==> src/rtl/port_sched5_if.sv <==
// port_sched5_if -- request/grant/credit bundle for the 5-port scheduler.
//   req, tail    : per-input-port flit valid and tail flag (bit i = port i)
//   credit_ret   : downstream FIFO returns one slot this cycle
//   gnt          : registered one-hot grant, 0 when idle
//   out_valid    : a flit transfers this cycle
//   out_sel      : binary index of the granted port (0 when gnt = 0)
//   credit_cnt   : downstream credits currently available
//   credit_err   : sticky credit-overflow flag
//   timeout      : one-cycle pulse on a forced lock release
// Modports: slave = scheduler, master = requester/testbench side.
interface port_sched5_if;
  logic [4:0] req;
  logic [4:0] tail;
  logic       credit_ret;
  logic [4:0] gnt;
  logic       out_valid;
  logic [2:0] out_sel;
  logic [3:0] credit_cnt;
  logic       credit_err;
  logic       timeout;

  modport slave (
    input  req, tail, credit_ret,
    output gnt, out_valid, out_sel, credit_cnt, credit_err, timeout
  );

  modport master (
    output req, tail, credit_ret,
    input  gnt, out_valid, out_sel, credit_cnt, credit_err, timeout
  );
endinterface

==> src/rtl/port_sched5.sv <==
// port_sched5 -- 5-input packet scheduler with least-recently-granted
// arbitration, per-packet locking and downstream credit flow control.
// Ports:
//   clk    : single clock, rising edge
//   rst_n  : asynchronous active-low reset
//   bus    : port_sched5_if.slave (req/tail/credit_ret in,
//            gnt/out_valid/out_sel/credit_cnt/credit_err/timeout out)
// Parameters: CREDITS (1..15) downstream FIFO depth, TIMEOUT (2..255)
// maximum lock length when the lock timeout is built in.
// Optional feature: define PORT_SCHED5_TIMEOUT_EN to add the 8-bit lock
// counter and forced release; otherwise timeout is tied low and a lock
// is held until the tail flit transfers.
module port_sched5 #(
  parameter int CREDITS = 4,
  parameter int TIMEOUT = 64
) (
  input  logic         clk,
  input  logic         rst_n,
  port_sched5_if.slave bus
);

  if (CREDITS < 1 || CREDITS > 15) begin : g_bad_credits
    $error("port_sched5: CREDITS out of range 1..15");
  end
  if (TIMEOUT < 2 || TIMEOUT > 255) begin : g_bad_timeout
    $error("port_sched5: TIMEOUT out of range 2..255");
  end

  typedef enum logic {IDLE, LOCKED} state_t;

  state_t     state_q, state_d;
  logic [4:0] gnt_q, gnt_d;
  // One bit per unordered port pair (i<j): 1 = port i beats port j.
  logic [9:0] pri_q, pri_d;
  logic [3:0] credit_q, credit_d;
  logic       err_q, err_d;
  logic       credit_nz, ov, tail_hit, timeout_w;
  logic [4:0] win;

  function automatic logic [3:0] pidx(input int i, input int j);
    return 4'((i * (9 - i)) / 2 + (j - i - 1));
  endfunction

  function automatic logic beats(input logic [9:0] p, input int i, input int j);
    if (i < j) return p[pidx(i, j)];
    else       return !p[pidx(j, i)];
  endfunction

  // A requester wins only if it beats every other active requester.
  function automatic logic [4:0] lrg_winner(input logic [9:0] p, input logic [4:0] r);
    logic [4:0] w;
    w = '0;
    for (int i = 0; i < 5; i++) begin
      w[i] = r[i];
      for (int j = 0; j < 5; j++)
        if (j != i && r[j] && !beats(p, i, j)) w[i] = 1'b0;
    end
    return w;
  endfunction

  // Make port w lose to every other port; other pairs keep their order.
  function automatic logic [9:0] demote(input logic [9:0] p, input logic [4:0] w1h);
    logic [9:0] n;
    n = p;
    for (int w = 0; w < 5; w++)
      if (w1h[w])
        for (int j = 0; j < 5; j++) begin
          if (j > w) n[pidx(w, j)] = 1'b0;
          if (j < w) n[pidx(j, w)] = 1'b1;
        end
    return n;
  endfunction

  function automatic logic [2:0] enc5(input logic [4:0] g);
    logic [2:0] s;
    s = '0;
    for (int i = 0; i < 5; i++)
      if (g[i]) s = 3'(i);
    return s;
  endfunction

  assign credit_nz = (credit_q != 4'd0);
  assign ov        = (|(gnt_q & bus.req)) & credit_nz;
  // gnt is one-hot, so masking tail with it picks tail[out_sel].
  assign tail_hit  = |(gnt_q & bus.tail);
  assign win       = lrg_winner(pri_q, bus.req);

`ifdef PORT_SCHED5_TIMEOUT_EN
  logic [7:0] lock_cnt_q, lock_cnt_d;
`endif

  always_comb begin
    state_d   = state_q;
    gnt_d     = gnt_q;
    pri_d     = pri_q;
    timeout_w = 1'b0;
`ifdef PORT_SCHED5_TIMEOUT_EN
    lock_cnt_d = lock_cnt_q;
`endif
    case (state_q)
      IDLE: begin
        if ((|bus.req) && credit_nz) begin
          state_d = LOCKED;
          gnt_d   = win;
          pri_d   = demote(pri_q, win);
`ifdef PORT_SCHED5_TIMEOUT_EN
          lock_cnt_d = 8'd0;
`endif
        end
      end
      LOCKED: begin
        if (ov && tail_hit) begin
          state_d = IDLE;
          gnt_d   = '0;
        end
`ifdef PORT_SCHED5_TIMEOUT_EN
        else if (lock_cnt_q == 8'(TIMEOUT - 1)) begin
          state_d   = IDLE;
          gnt_d     = '0;
          timeout_w = 1'b1;
        end else begin
          lock_cnt_d = lock_cnt_q + 8'd1;
        end
`endif
      end
      default: begin
        state_d = IDLE;
        gnt_d   = '0;
      end
    endcase
  end

  always_comb begin
    credit_d = credit_q;
    err_d    = err_q;
    if (ov && !bus.credit_ret) begin
      credit_d = credit_q - 4'd1;
    end else if (bus.credit_ret && !ov) begin
      // Return beyond the FIFO depth: saturate and flag.
      if (credit_q == 4'(CREDITS)) err_d = 1'b1;
      else                         credit_d = credit_q + 4'd1;
    end
  end

  always_ff @(posedge clk or negedge rst_n) begin
    if (!rst_n) begin
      state_q  <= IDLE;
      gnt_q    <= '0;
      pri_q    <= '0;
      credit_q <= 4'(CREDITS);
      err_q    <= 1'b0;
    end else begin
      state_q  <= state_d;
      gnt_q    <= gnt_d;
      pri_q    <= pri_d;
      credit_q <= credit_d;
      err_q    <= err_d;
    end
  end

`ifdef PORT_SCHED5_TIMEOUT_EN
  always_ff @(posedge clk or negedge rst_n) begin
    if (!rst_n) lock_cnt_q <= 8'd0;
    else        lock_cnt_q <= lock_cnt_d;
  end
`endif

  assign bus.gnt        = gnt_q;
  assign bus.out_valid  = ov;
  assign bus.out_sel    = enc5(gnt_q);
  assign bus.credit_cnt = credit_q;
  assign bus.credit_err = err_q;
  assign bus.timeout    = timeout_w;

endmodule

==> src/flat_wrapper.sv <==
// flat-port wrapper written by rule: the top's interface ports become plain ports
module port_sched5_flat 
#(
  parameter int CREDITS = 4,
  parameter int TIMEOUT = 64
)
  (clk, rst_n, bus_req, bus_tail, bus_credit_ret, bus_gnt, bus_out_valid, bus_out_sel, bus_credit_cnt, bus_credit_err, bus_timeout);
  port_sched5_if bus_i ();
  input  logic clk;
  input  logic rst_n;
  input wire logic [$bits(bus_i.req)-1:0] bus_req;
  input wire logic [$bits(bus_i.tail)-1:0] bus_tail;
  input wire logic [$bits(bus_i.credit_ret)-1:0] bus_credit_ret;
  output wire logic [$bits(bus_i.gnt)-1:0] bus_gnt;
  output wire logic [$bits(bus_i.out_valid)-1:0] bus_out_valid;
  output wire logic [$bits(bus_i.out_sel)-1:0] bus_out_sel;
  output wire logic [$bits(bus_i.credit_cnt)-1:0] bus_credit_cnt;
  output wire logic [$bits(bus_i.credit_err)-1:0] bus_credit_err;
  output wire logic [$bits(bus_i.timeout)-1:0] bus_timeout;
  assign bus_i.req = bus_req;
  assign bus_i.tail = bus_tail;
  assign bus_i.credit_ret = bus_credit_ret;
  assign bus_gnt = bus_i.gnt;
  assign bus_out_valid = bus_i.out_valid;
  assign bus_out_sel = bus_i.out_sel;
  assign bus_credit_cnt = bus_i.credit_cnt;
  assign bus_credit_err = bus_i.credit_err;
  assign bus_timeout = bus_i.timeout;
  port_sched5 #(.CREDITS(CREDITS), .TIMEOUT(TIMEOUT)) u_core (.clk(clk), .rst_n(rst_n), .bus(bus_i));
endmodule
==> config.mk <==
export PLATFORM = ihp-sg13g2
export DESIGN_NAME = port_sched5_flat
export DESIGN_NICKNAME = d
export VERILOG_FILES = /design/src/rtl/port_sched5_if.sv /design/src/rtl/port_sched5.sv /design/src/flat_wrapper.sv
export SDC_FILE = /design/constraint.sdc
export NUM_CORES = 1
export LEC_CHECK = 0
export ABC_AREA = 0
export BUFFER_PORTS_ARGS = -buffer_cell sg13g2_buf_2
export CAP_MARGIN = 25
export CORE_MARGIN = 24
export CORE_UTILIZATION = 50
export DETAILED_ROUTE_END_ITERATION = 8
export GPL_TIMING_DRIVEN = 0
export PLACE_DENSITY = 0.84
export SYNTH_ARGS = -nofsm -noshare
export SYNTH_HDL_FRONTEND = slang
export SYNTH_SLANG_ARGS = --single-unit
==> constraint.sdc <==
create_clock -name clk -period 2.5 [get_ports clk]
set_input_delay 0.75 -clock clk [delete_from_list [all_inputs] [get_ports clk]]
set_output_delay 0.75 -clock clk [all_outputs]
set_load 0.02 [all_outputs]
==> key figures, run 1 <==
Critical path
  – Crit path required time: 1.75 ns
  – Critical path fanouts, max: 8
  – CP startpoint: bus_req[2]
  – Startpoint Class: input pin
  – R2R Setup Slk: 0.87 ns
  – R2r worst-path depth: 7
  – Crit path max-delay cell type: nand3_1
  – CP Data Arrival Time: 1.55 ns
  – Critical path, cell by cell: buf_8 > buf_1 > a22oi_1 > nand3_1 > and2_1 > buf_2
  – FF-to-FF Start: u_core.bus.credit_cnt[0]$_DFFE_PN0P_
  – Reg-to-reg endpoint: u_core.pri_q[3]$_DFFE_PN0P_
  – Kind of critical path: in -> out
  – Endpoint type of the worst setup path: primary output
  – Worst path max stage delay: 0.24 ns

Synth
  – Cell accounting for the most synthesized area: dfrbpq_1
  – Syn Nets: 157
  – Count leader, synth: dfrbpq_1
  – Share of the synthesized area in the top cell type: 46.9%
  – Flops & latches, synth: 21
  – Warnings from Yosys: 1
  – Mapped Avg Cell Area: 15.2 um2
  – Synthesized instance count: 144
  – Sequential area share after synthesis: 46.9%
  – Synth Cell Area: 2200 um2
  – Synth cell types: 27
  – Commonest cells post-synth: dfrbpq_1, inv_1, o21ai_1
  – Main synth FF type: dfrbpq_1
  – Synth top area cells: dfrbpq_1, o21ai_1, a22oi_1

Placement
  – Buffers on Ports: 25
  – Gpl congestion: 0.497
  – Post-Place Cells: 177
  – Placed wire-length estimate: 3690 um
  – DP Worst Slack: 0.201 ns

Clock tree
  – CTS Buf Count: 5
  – Worst-Skew Late Latency: 0.20 ns
  – CTS resizes: 0
  – Clock sink total: 21
  – Cts hold-fix bufs: 0
  – CTS tree: done
  – Clock root cell: buf_2
  – Clock transition at path regs: 0.07 ns
  – CTS max path bufs: 2
  – H-tree depth: 2
  – Post-CTS Setup Bufs: 0

Route
  – Wire length on Metal2: 2530 um
  – Detail Route Metal3 WL: 2010 um
  – Metal4 routed WL: 180 um
  – DRC Markers: 0
  – DR vias/cell: 6.47
  – Post-route ant nets: 0
  – Vias: 1,197
  – Router iterations before antenna repair: 4
  – Post-DR wirelength/cell: 25.5 um
  – DRT iter0 DRCs: 97
  – Final wirelength: 4720 um

Power and ir drop
  – Power density cells: 523 nW/um2
  – Peak VDD IR: 3.38 mV
  – Clock power frac: 9.1%
  – Switching Fraction: 32.2%
  – Int Pwr: 901 uW
  – Seq pwr share: 55.1%
  – Net switching power: 429 uW
  – Combinational power share: 35.8%
  – Lkg Pwr: 0.103 uW
  – PnR Total Power: 1330 uW

Hold path
  – Worst Hold End: u_core.bus.credit_err$_DFFE_PN0P_
  – Hold Path Stages: 1
  – Worst min path class: reg -> reg
  – Hold Crit Start: u_core.bus.credit_err$_DFFE_PN0P_

STA
  – Slew @ Worst Pin: 0.380 ns
  – Setup TNS: 0 ns
  – Final Hold Vio Count: 0
  – Final setup vio count: 0
  – Worst Skew: 0.00989 ns
  – Final Max Slew Viols: 0
  – Final Worst Setup Slack: 0.201 ns
  – Unrepaired setup endpoints after global routing: no
  – Pins over their fanout limit: 0
  – Final worst path period need: 2.30 ns
  – Maximum clock frequency: 0.435 GHz
  – Slew HR: 84.8%
  – Final Cycle Share: 92.0%

GRT
  – Tot GR Track Use: 5.24%
  – GRT overflow: 0
  – First-pass GRT wire length: 7470 um
  – Largest net degree at the start of global routing: 9
  – Number of global-route vias before repair: 1,160
  – Initial antenna violation count: 0

Floorplan
  – Die Area: 13,100 um2
  – DIE HEIGHT: 114 um
  – IO Pins: 28
  – Initial Util: 54.8%
  – Die width: 114 um
  – Row Count: 16
  – Tap cells: 0
  – Core Area: 4010 um2

Finish
  – Final #Nets: 197
  – Ant diodes: 0
  – Fin cells: 185
  – Area delta synth->final: 15.8%
  – Layout cell share with drive strength beyond 1: 18.4%
  – Fill count: 221

Job
  – Number of max-cap violations: 0

Run status
  – Status: finished clean
-- per-layer routing --
layer | track usage [%] | up-vias | part of all wire [%]
Metal1 | - | 611 | -
Metal2 | 14.1 | 539 | 54
Metal3 | 7.60 | 45 | 42
Metal4 | 0.0371 | 2 | 3.8
Metal5 | 0 | - | 0.15
-- kinds of logic after synthesis --
kind of cell	share of synthesized area (%)
flops	46.9
other cells	0.331
mux	0.827
xor+xnor	0.661
buf+inv	7.36
simple gates	24.0
compound gates	20.0
-- how the worst max path moves through the flow --
stage / to / slack (ns)
global route: bus_out_valid / 0.11
global placement: bus_out_valid / 0.27
detailed placement: bus_out_valid / 0.20
CTS: bus_out_valid / 0.20
floorplan: bus_out_valid / 0.51
finish: bus_out_valid / 0.20
-- final cells by class --
type,instances,area (um2),share of cell area [%]
Sequential cell,21,1030,40.5
Multi-Input combinational cell,98,998,39.3
Timing Repair Buffer,33,285,11.2
Inverter,17,92.5,3.64
Buffer,7,68.9,2.71
Clock buffer,5,45.4,1.78
Clock inverter,3,16.3,0.642
Tie cell,1,7.26,0.286
-- layout by cell type, fill, tap and decap left out, drive strengths merged, types with 2 or more instances in the layout --
master / instances
and4: 4
nand3: 5
buf: 45
a221oi: 4
nor2: 6
nand2b: 8
nand2: 7
a21o: 5
nor2b: 4
and3: 3
and2: 4
inv: 20
a22oi: 10
nand4: 6
nor3: 2
dfrbpq: 21
o21ai: 13
a21oi: 10
nand3b: 2
nor4: 3
-- registers in the layout (all words and copies together) (netlist names) --
name                   cells
u_core.state_q             1
u_core.pri_q              10
u_core.bus.credit_cnt      4
u_core.bus.gnt             5
u_core.bus.credit_err      1
-- critical path, delay by kind of cell --
kind	cells	cell delay (ns)
buffers and inverters	3	0.29
AOI/OAI and AO/OA	1	0.13
and+or+nand+nor	2	0.38
-- power by group through the flow --
| stage | registers (uW) | clock network [uW] | logic, uW |
|---|---|---|---|
| final | 732 | 121 | 476 |
| after global routing | 745 | 138 | 525 |
| after CTS | 731 | 124 | 479 |
| after detailed placement | 741 | 0 | 476 |
| after global placement | 742 | 0 | 446 |
| after floorplan | 755 | 0 | 286 |
-- per-stage QoR --
| stage | hold WS [ns] | area [um2] | util [%] |
|---|---|---|---|
| global placement | 0.276 | 2420 | 60.5 |
| global route | 0.312 | 2540 | 63.5 |
| detailed placement | 0.283 | 2480 | 61.9 |
| CTS | 0.303 | 2540 | 63.5 |
| finish | 0.301 | 2540 | 63.5 |
| floorplan | 0.270 | 2200 | - |
(Power assumes the default switching activity.)
==> run 2, diff against run 1 <==
Settings changed: SETUP_SLACK_MARGIN from default to 0.5.
==> key figures, run 2 (synthesized netlist as in run 1, its figures left out) <==
STA
  – Slew HR: 87.9%
  – Final setup vio count: 0
  – Worst Skew: 0.00656 ns
  – Maximum clock frequency: 0.474 GHz
  – Final worst path period need: 2.11 ns
  – Final Worst Setup Slack: 0.389 ns
  – Unrepaired setup endpoints after global routing: yes
  – Pins over their fanout limit: 0
  – Slew @ Worst Pin: 0.304 ns
  – Setup TNS: 0 ns
  – Final Max Slew Viols: 0
  – Final Cycle Share: 84.4%
  – Final Hold Vio Count: 0

Placement
  – Buffers on Ports: 25
  – Post-Place Cells: 177
  – DP Worst Slack: 0.201 ns
  – Gpl congestion: 0.497
  – Placed wire-length estimate: 3690 um

GRT
  – Metal2 Use GR: 16.9%
  – Largest net degree at the start of global routing: 9
  – Tot GR Track Use: 6.08%
  – Initial antenna violation count: 0
  – GRT overflow: 0
  – Layer carrying the most global-route usage: Metal2
  – First-pass GRT wire length: 8540 um
  – Number of global-route vias before repair: 1,291
  – GR Metal4 Demand/Resource: 0.445%
  – Metal3 GRT Util: 8.17%

Floorplan
  – Row Count: 16
  – Initial Util: 54.8%
  – Die width: 114 um
  – IO Pins: 28
  – Die Area: 13,100 um2
  – Tap cells: 0
  – Core Area: 4010 um2
  – DIE HEIGHT: 114 um

Route
  – Final wirelength: 5860 um
  – DRT iter0 DRCs: 192
  – DRC Markers: 0
  – Post-DR wirelength/cell: 26.9 um
  – Router iterations before antenna repair: 4
  – Vias: 1,434
  – DR vias/cell: 6.58
  – Post-route ant nets: 0

Hold path
  – Hold Path Stages: 1
  – Worst Hold End: u_core.bus.credit_err$_DFFE_PN0P_
  – Hold Crit Start: u_core.bus.credit_err$_DFFE_PN0P_
  – Worst min path class: reg -> reg

Finish
  – Largest register by flop count: u_core.pri_q
  – Area delta synth->final: 34.3%
  – Max FFs per register: 10
  – Fill count: 176
  – Fin cells: 218
  – Most frequent cells in the layout: buf_1, buf_2, dfrbpq_1, inv_1, o21ai_1
  – Ant diodes: 0
  – Final #Nets: 230
  – Commonest non-fill, non-tap cell in the layout: buf_1
  – Layout cell share with drive strength beyond 1: 20.6%

Clock tree
  – CTS tree: done
  – H-tree depth: 2
  – Worst-Skew Late Latency: 0.21 ns
  – Clock sink total: 21
  – Clock root cell: buf_2
  – CTS max path bufs: 2
  – Clock transition at path regs: 0.07 ns
  – CTS Buf Count: 5

Critical path
  – Critical path, cell by cell: buf_16 > buf_16 > a22oi_1 > nand3_1 > buf_1 > and2_1 > buf_8
  – CP bufs+invs: 4
  – R2R Setup Slk: 0.80 ns
  – Kind of critical path: in -> out
  – Worst path max stage delay: 0.13 ns
  – Delay-heaviest family, CP: buffers and inverters
  – Startpoint Class: input pin
  – Critical path fanouts, max: 2
  – Crit path required time: 1.75 ns
  – Reg-to-reg endpoint: u_core.bus.gnt[3]$_DFFE_PN0P_
  – Crit path max-delay cell type: nand3_1
  – Crit path top cell by count: buf_16
  – CP Data Arrival Time: 1.36 ns
  – R2r worst-path depth: 16
  – Endpoint type of the worst setup path: primary output
  – FF-to-FF Start: u_core.bus.gnt[2]$_DFFE_PN0P_

Power and ir drop
  – Peak VDD IR: 3.30 mV
  – Power density cells: 526 nW/um2
  – Lkg Pwr: 0.0882 uW

Job
  – Number of max-cap violations: 0

Run status
  – Status: finished clean
-- run 2: routing by layer --
layer	part of all wire, %	routed length, um
Metal2	51	2970
Metal3	40	2360
Metal4	9.1	531
Metal5	0	0
-- run 2: worst reg2reg max path, delay by kind of cell (launching register included) --
family	cells	stage delay, ns
buf+inv	12	0.90
flops	1	0.24
simple gates	2	0.23
compound gates	2	0.21
-- run 2: worst max-delay path by stage --
stage | from | depth (start not counted) | to
final | bus_req[2] | 7 | bus_out_valid
after global routing | bus_req[2] | 7 | bus_out_valid
after CTS | bus_req[2] | 6 | bus_out_valid
after detailed placement | bus_req[2] | 6 | bus_out_valid
after global placement | bus_req[3] | 5 | bus_out_valid
after floorplan | bus_req[2] | 4 | bus_out_valid
-- run 2: cell type report --
type	count	area, um2	share of cell area (%)
tie	1	7.26	0.246
sequential	21	1030	34.9
clock buffer	5	45.4	1.54
multi-input combinational	98	1020	34.7
timing repair buffer	66	611	20.7
buffer	7	123	4.18
inverter	17	92.5	3.14
clock inverter	3	16.3	0.554
-- run 2: through the flow --
step	hold slack, ns	power, uW	area [um2]	utilization, %
floorplan	0.270	1040	2200	-
global placement	0.276	1190	2420	60.5
global route	0.312	1630	2950	73.6
detailed placement	0.283	1220	2480	61.9
finish	0.298	1550	2950	73.6
CTS	0.303	1420	2790	69.7
-- run 2: repair_timing --
item	4_1_cts	5_1_grt
setup endpoints to repair	1	15
hold endpoints to repair	0	0
pin swaps	4	11
setup buffers	23	10
hold buffers	0	0
cloned	0	0
gates resized for setup	8	14
-- run 2: power by group --
part           total (uW)  internal (uW)  switching (uW)
combinational         689            346             342
clock                 125           43.7            81.4
sequential            736            649            86.7
total                1550           1040             511
==> run 3, diff against run 2 <==
Settings changed: CORE_UTILIZATION 50 to 49, PLACE_DENSITY 0.84 to 0.85.
Clock period 2.5 ns to 1.9 ns, I/O delays scaled along.
==> key figures, run 3 (synthesized netlist as in run 1, its figures left out) <==
Run status
  – Status: finished clean

Clock tree
  – Worst-Skew Late Latency: 0.19 ns
  – Clock sink total: 21
  – CTS max path bufs: 2
  – CTS tree: done
  – Clock root cell: buf_2
  – Clock transition at path regs: 0.07 ns
  – H-tree depth: 2
  – CTS Buf Count: 5

GRT
  – Largest net degree at the start of global routing: 9
  – Number of global-route vias before repair: 1,281
  – First-pass GRT wire length: 8060 um
  – Tot GR Track Use: 5.53%
  – Initial antenna violation count: 0
  – GRT overflow: 0

Placement
  – Buffers on Ports: 25
  – DP Worst Slack: -0.0775 ns
  – Post-DP Area: 2500 um2
  – Gpl congestion: 0.463
  – Placed wire-length estimate: 3720 um

STA
  – Final Hold Vio Count: 0
  – Final setup vio count: 0
  – Final Worst Setup Slack: 0.154 ns
  – Final worst path period need: 1.75 ns
  – Pins over their fanout limit: 0
  – Final Max Slew Viols: 0
  – Setup TNS: 0 ns
  – Unrepaired setup endpoints after global routing: yes
  – Worst Skew: 0.00577 ns
  – Final Cycle Share: 91.9%
  – Maximum clock frequency: 0.573 GHz
  – Slew @ Worst Pin: 0.252 ns
  – Slew HR: 90.0%

Power and ir drop
  – PnR Total Power: 1920 uW
  – Clock power frac: 8.2%
  – Seq pwr share: 50.4%
  – Peak VDD IR: 7.53 mV
  – Lkg Pwr: 0.106 uW
  – Int Pwr: 1300 uW
  – Combinational power share: 41.3%
  – Net switching power: 619 uW
  – Power density cells: 646 nW/um2
  – Switching Fraction: 32.2%

Hold path
  – Worst min path class: reg -> reg

Floorplan
  – DIE HEIGHT: 115 um
  – Die width: 115 um
  – Row Count: 17
  – Core Area: 4290 um2
  – Initial Util: 51.2%
  – IO Pins: 28
  – Tap cells: 0
  – Die Area: 13,200 um2

Finish
  – Largest register by flop count: u_core.pri_q
  – Area delta synth->final: 35.5%
  – Ant diodes: 0
  – Commonest non-fill, non-tap cell in the layout: buf_2
  – Most frequent cells in the layout: buf_2, buf_1, dfrbpq_1, inv_1, o21ai_1
  – Final #Nets: 222
  – Post-route cell area: 2970 um2
  – Max FFs per register: 10
  – Layout cell share with drive strength beyond 1: 24.8%
  – Finished Core Util: 69.4%

Route
  – Post-route ant nets: 0
  – Vias: 1,394
  – Metal4 routed WL: 517 um
  – Final wirelength: 5560 um
  – DRT iter0 DRCs: 151
  – Detail Route Metal3 WL: 2090 um
  – DRC Markers: 0
  – DR vias/cell: 6.64
  – Router iterations before antenna repair: 4
  – Highest Signal Layer: Metal5
  – Wire length on Metal2: 2940 um
  – Post-DR wirelength/cell: 26.5 um

Critical path
  – CP Data Arrival Time: 1.18 ns
  – Endpoint type of the worst setup path: primary output
  – Startpoint Class: input pin
  – Crit path required time: 1.33 ns
  – Critical path, cell by cell: buf_16 > buf_16 > a22oi_1 > buf_1 > nand3_1 > and2_2 > buf_8
  – CP bufs+invs: 4
  – Critical path fanouts, max: 2
  – Kind of critical path: in -> out
  – Delay-heaviest family, CP: buffers and inverters
  – Crit path top cell by count: buf_16
  – Worst path max stage delay: 0.12 ns
  – Crit path max-delay cell type: and2_2

Job
  – Number of max-cap violations: 0
==> run 3: cell count changes in the layout (fill, tap and decap cells not counted), moves of 2 or more <==
| cell | delta |
|---|---|
| nor4_1 | +2 |
| buf_16 | +2 |
| buf_2 | +3 |
| buf_1 | -13 |
| nor4_2 | -2 |
==> run 3: final timing paths <==
check / from / to / slack [ns] / depth (start not counted)
max reg2reg: u_core.bus.gnt[2]$_DFFE_PN0P_ / u_core.bus.credit_cnt[3]$_DFFE_PN0P_ / 0.43 / 13
max: bus_req[2] / bus_out_valid / 0.15 / 7
min: u_core.bus.credit_err$_DFFE_PN0P_ / u_core.bus.credit_err$_DFFE_PN0P_ / 0.30 / 1
min in group asynchronous: rst_n / u_core.state_q$_DFF_PN0_ / 0.57 / 1
min reg2reg: u_core.bus.credit_err$_DFFE_PN0P_ / u_core.bus.credit_err$_DFFE_PN0P_ / 0.30 / 1
max in group asynchronous: rst_n / u_core.bus.gnt[0]$_DFFE_PN0P_ / 0.77 / 3
==> run 3: worst register-to-register path, stage by stage (launching register included) <==
cell and delay [ns]:
dfrbpq_2 0.23, a22oi_1 0.11, buf_1 0.10, buf_1 0.07
buf_1 0.07, buf_1 0.07, buf_1 0.07, buf_1 0.07
buf_2 0.07, buf_2 0.07, and3_1 0.14, buf_8 0.09
nor3_1 0.04, nor4_1 0.14
==> run 3: through the flow <==
stage / hold WS (ns) / instances
finish: 0.297 / 210
global route: 0.317 / 210
CTS: 0.299 / 204
detailed placement: 0.278 / 176
global placement: 0.276 / 169
floorplan: 0.270 / 144
==> run 3: metal layers <==
metal	vias to the layer above	global-route usage, %
Metal1	660	-
Metal2	631	14.8
Metal3	101	7.63
Metal4	2	0.704
Metal5	-	0
==> run 3: power by group through the flow <==
stage	sequential (uW)	combinational [uW]	clock, uW
after floorplan	993	381	0
after global placement	976	590	0
after detailed placement	976	630	0
after CTS	963	710	161
after global routing	986	859	180
final	969	794	158
==> run 3: final cells by class <==
| type | count | area, um2 |
|---|---|---|
| Multi-Input combinational cell | 98 | 1010 |
| Clock buffer | 5 | 45.4 |
| Fill cell | 199 | 1310 |
| Buffer | 7 | 107 |
| Sequential cell | 21 | 1030 |
| Timing Repair Buffer | 58 | 660 |
| Inverter | 17 | 98.0 |
| Tie cell | 1 | 7.26 |
| Clock inverter | 3 | 16.3 |
==> run 3: what timing repair did <==
| action | 4_1_cts | 5_1_grt |
|---|---|---|
| pin swaps | 9 | 9 |
| setup buffers | 20 | 6 |
| hold buffers | 0 | 0 |
| setup endpoints to repair | 16 | 22 |
| gates resized for setup | 13 | 13 |
| endpoints found under the hold margin | 0 | 0 |
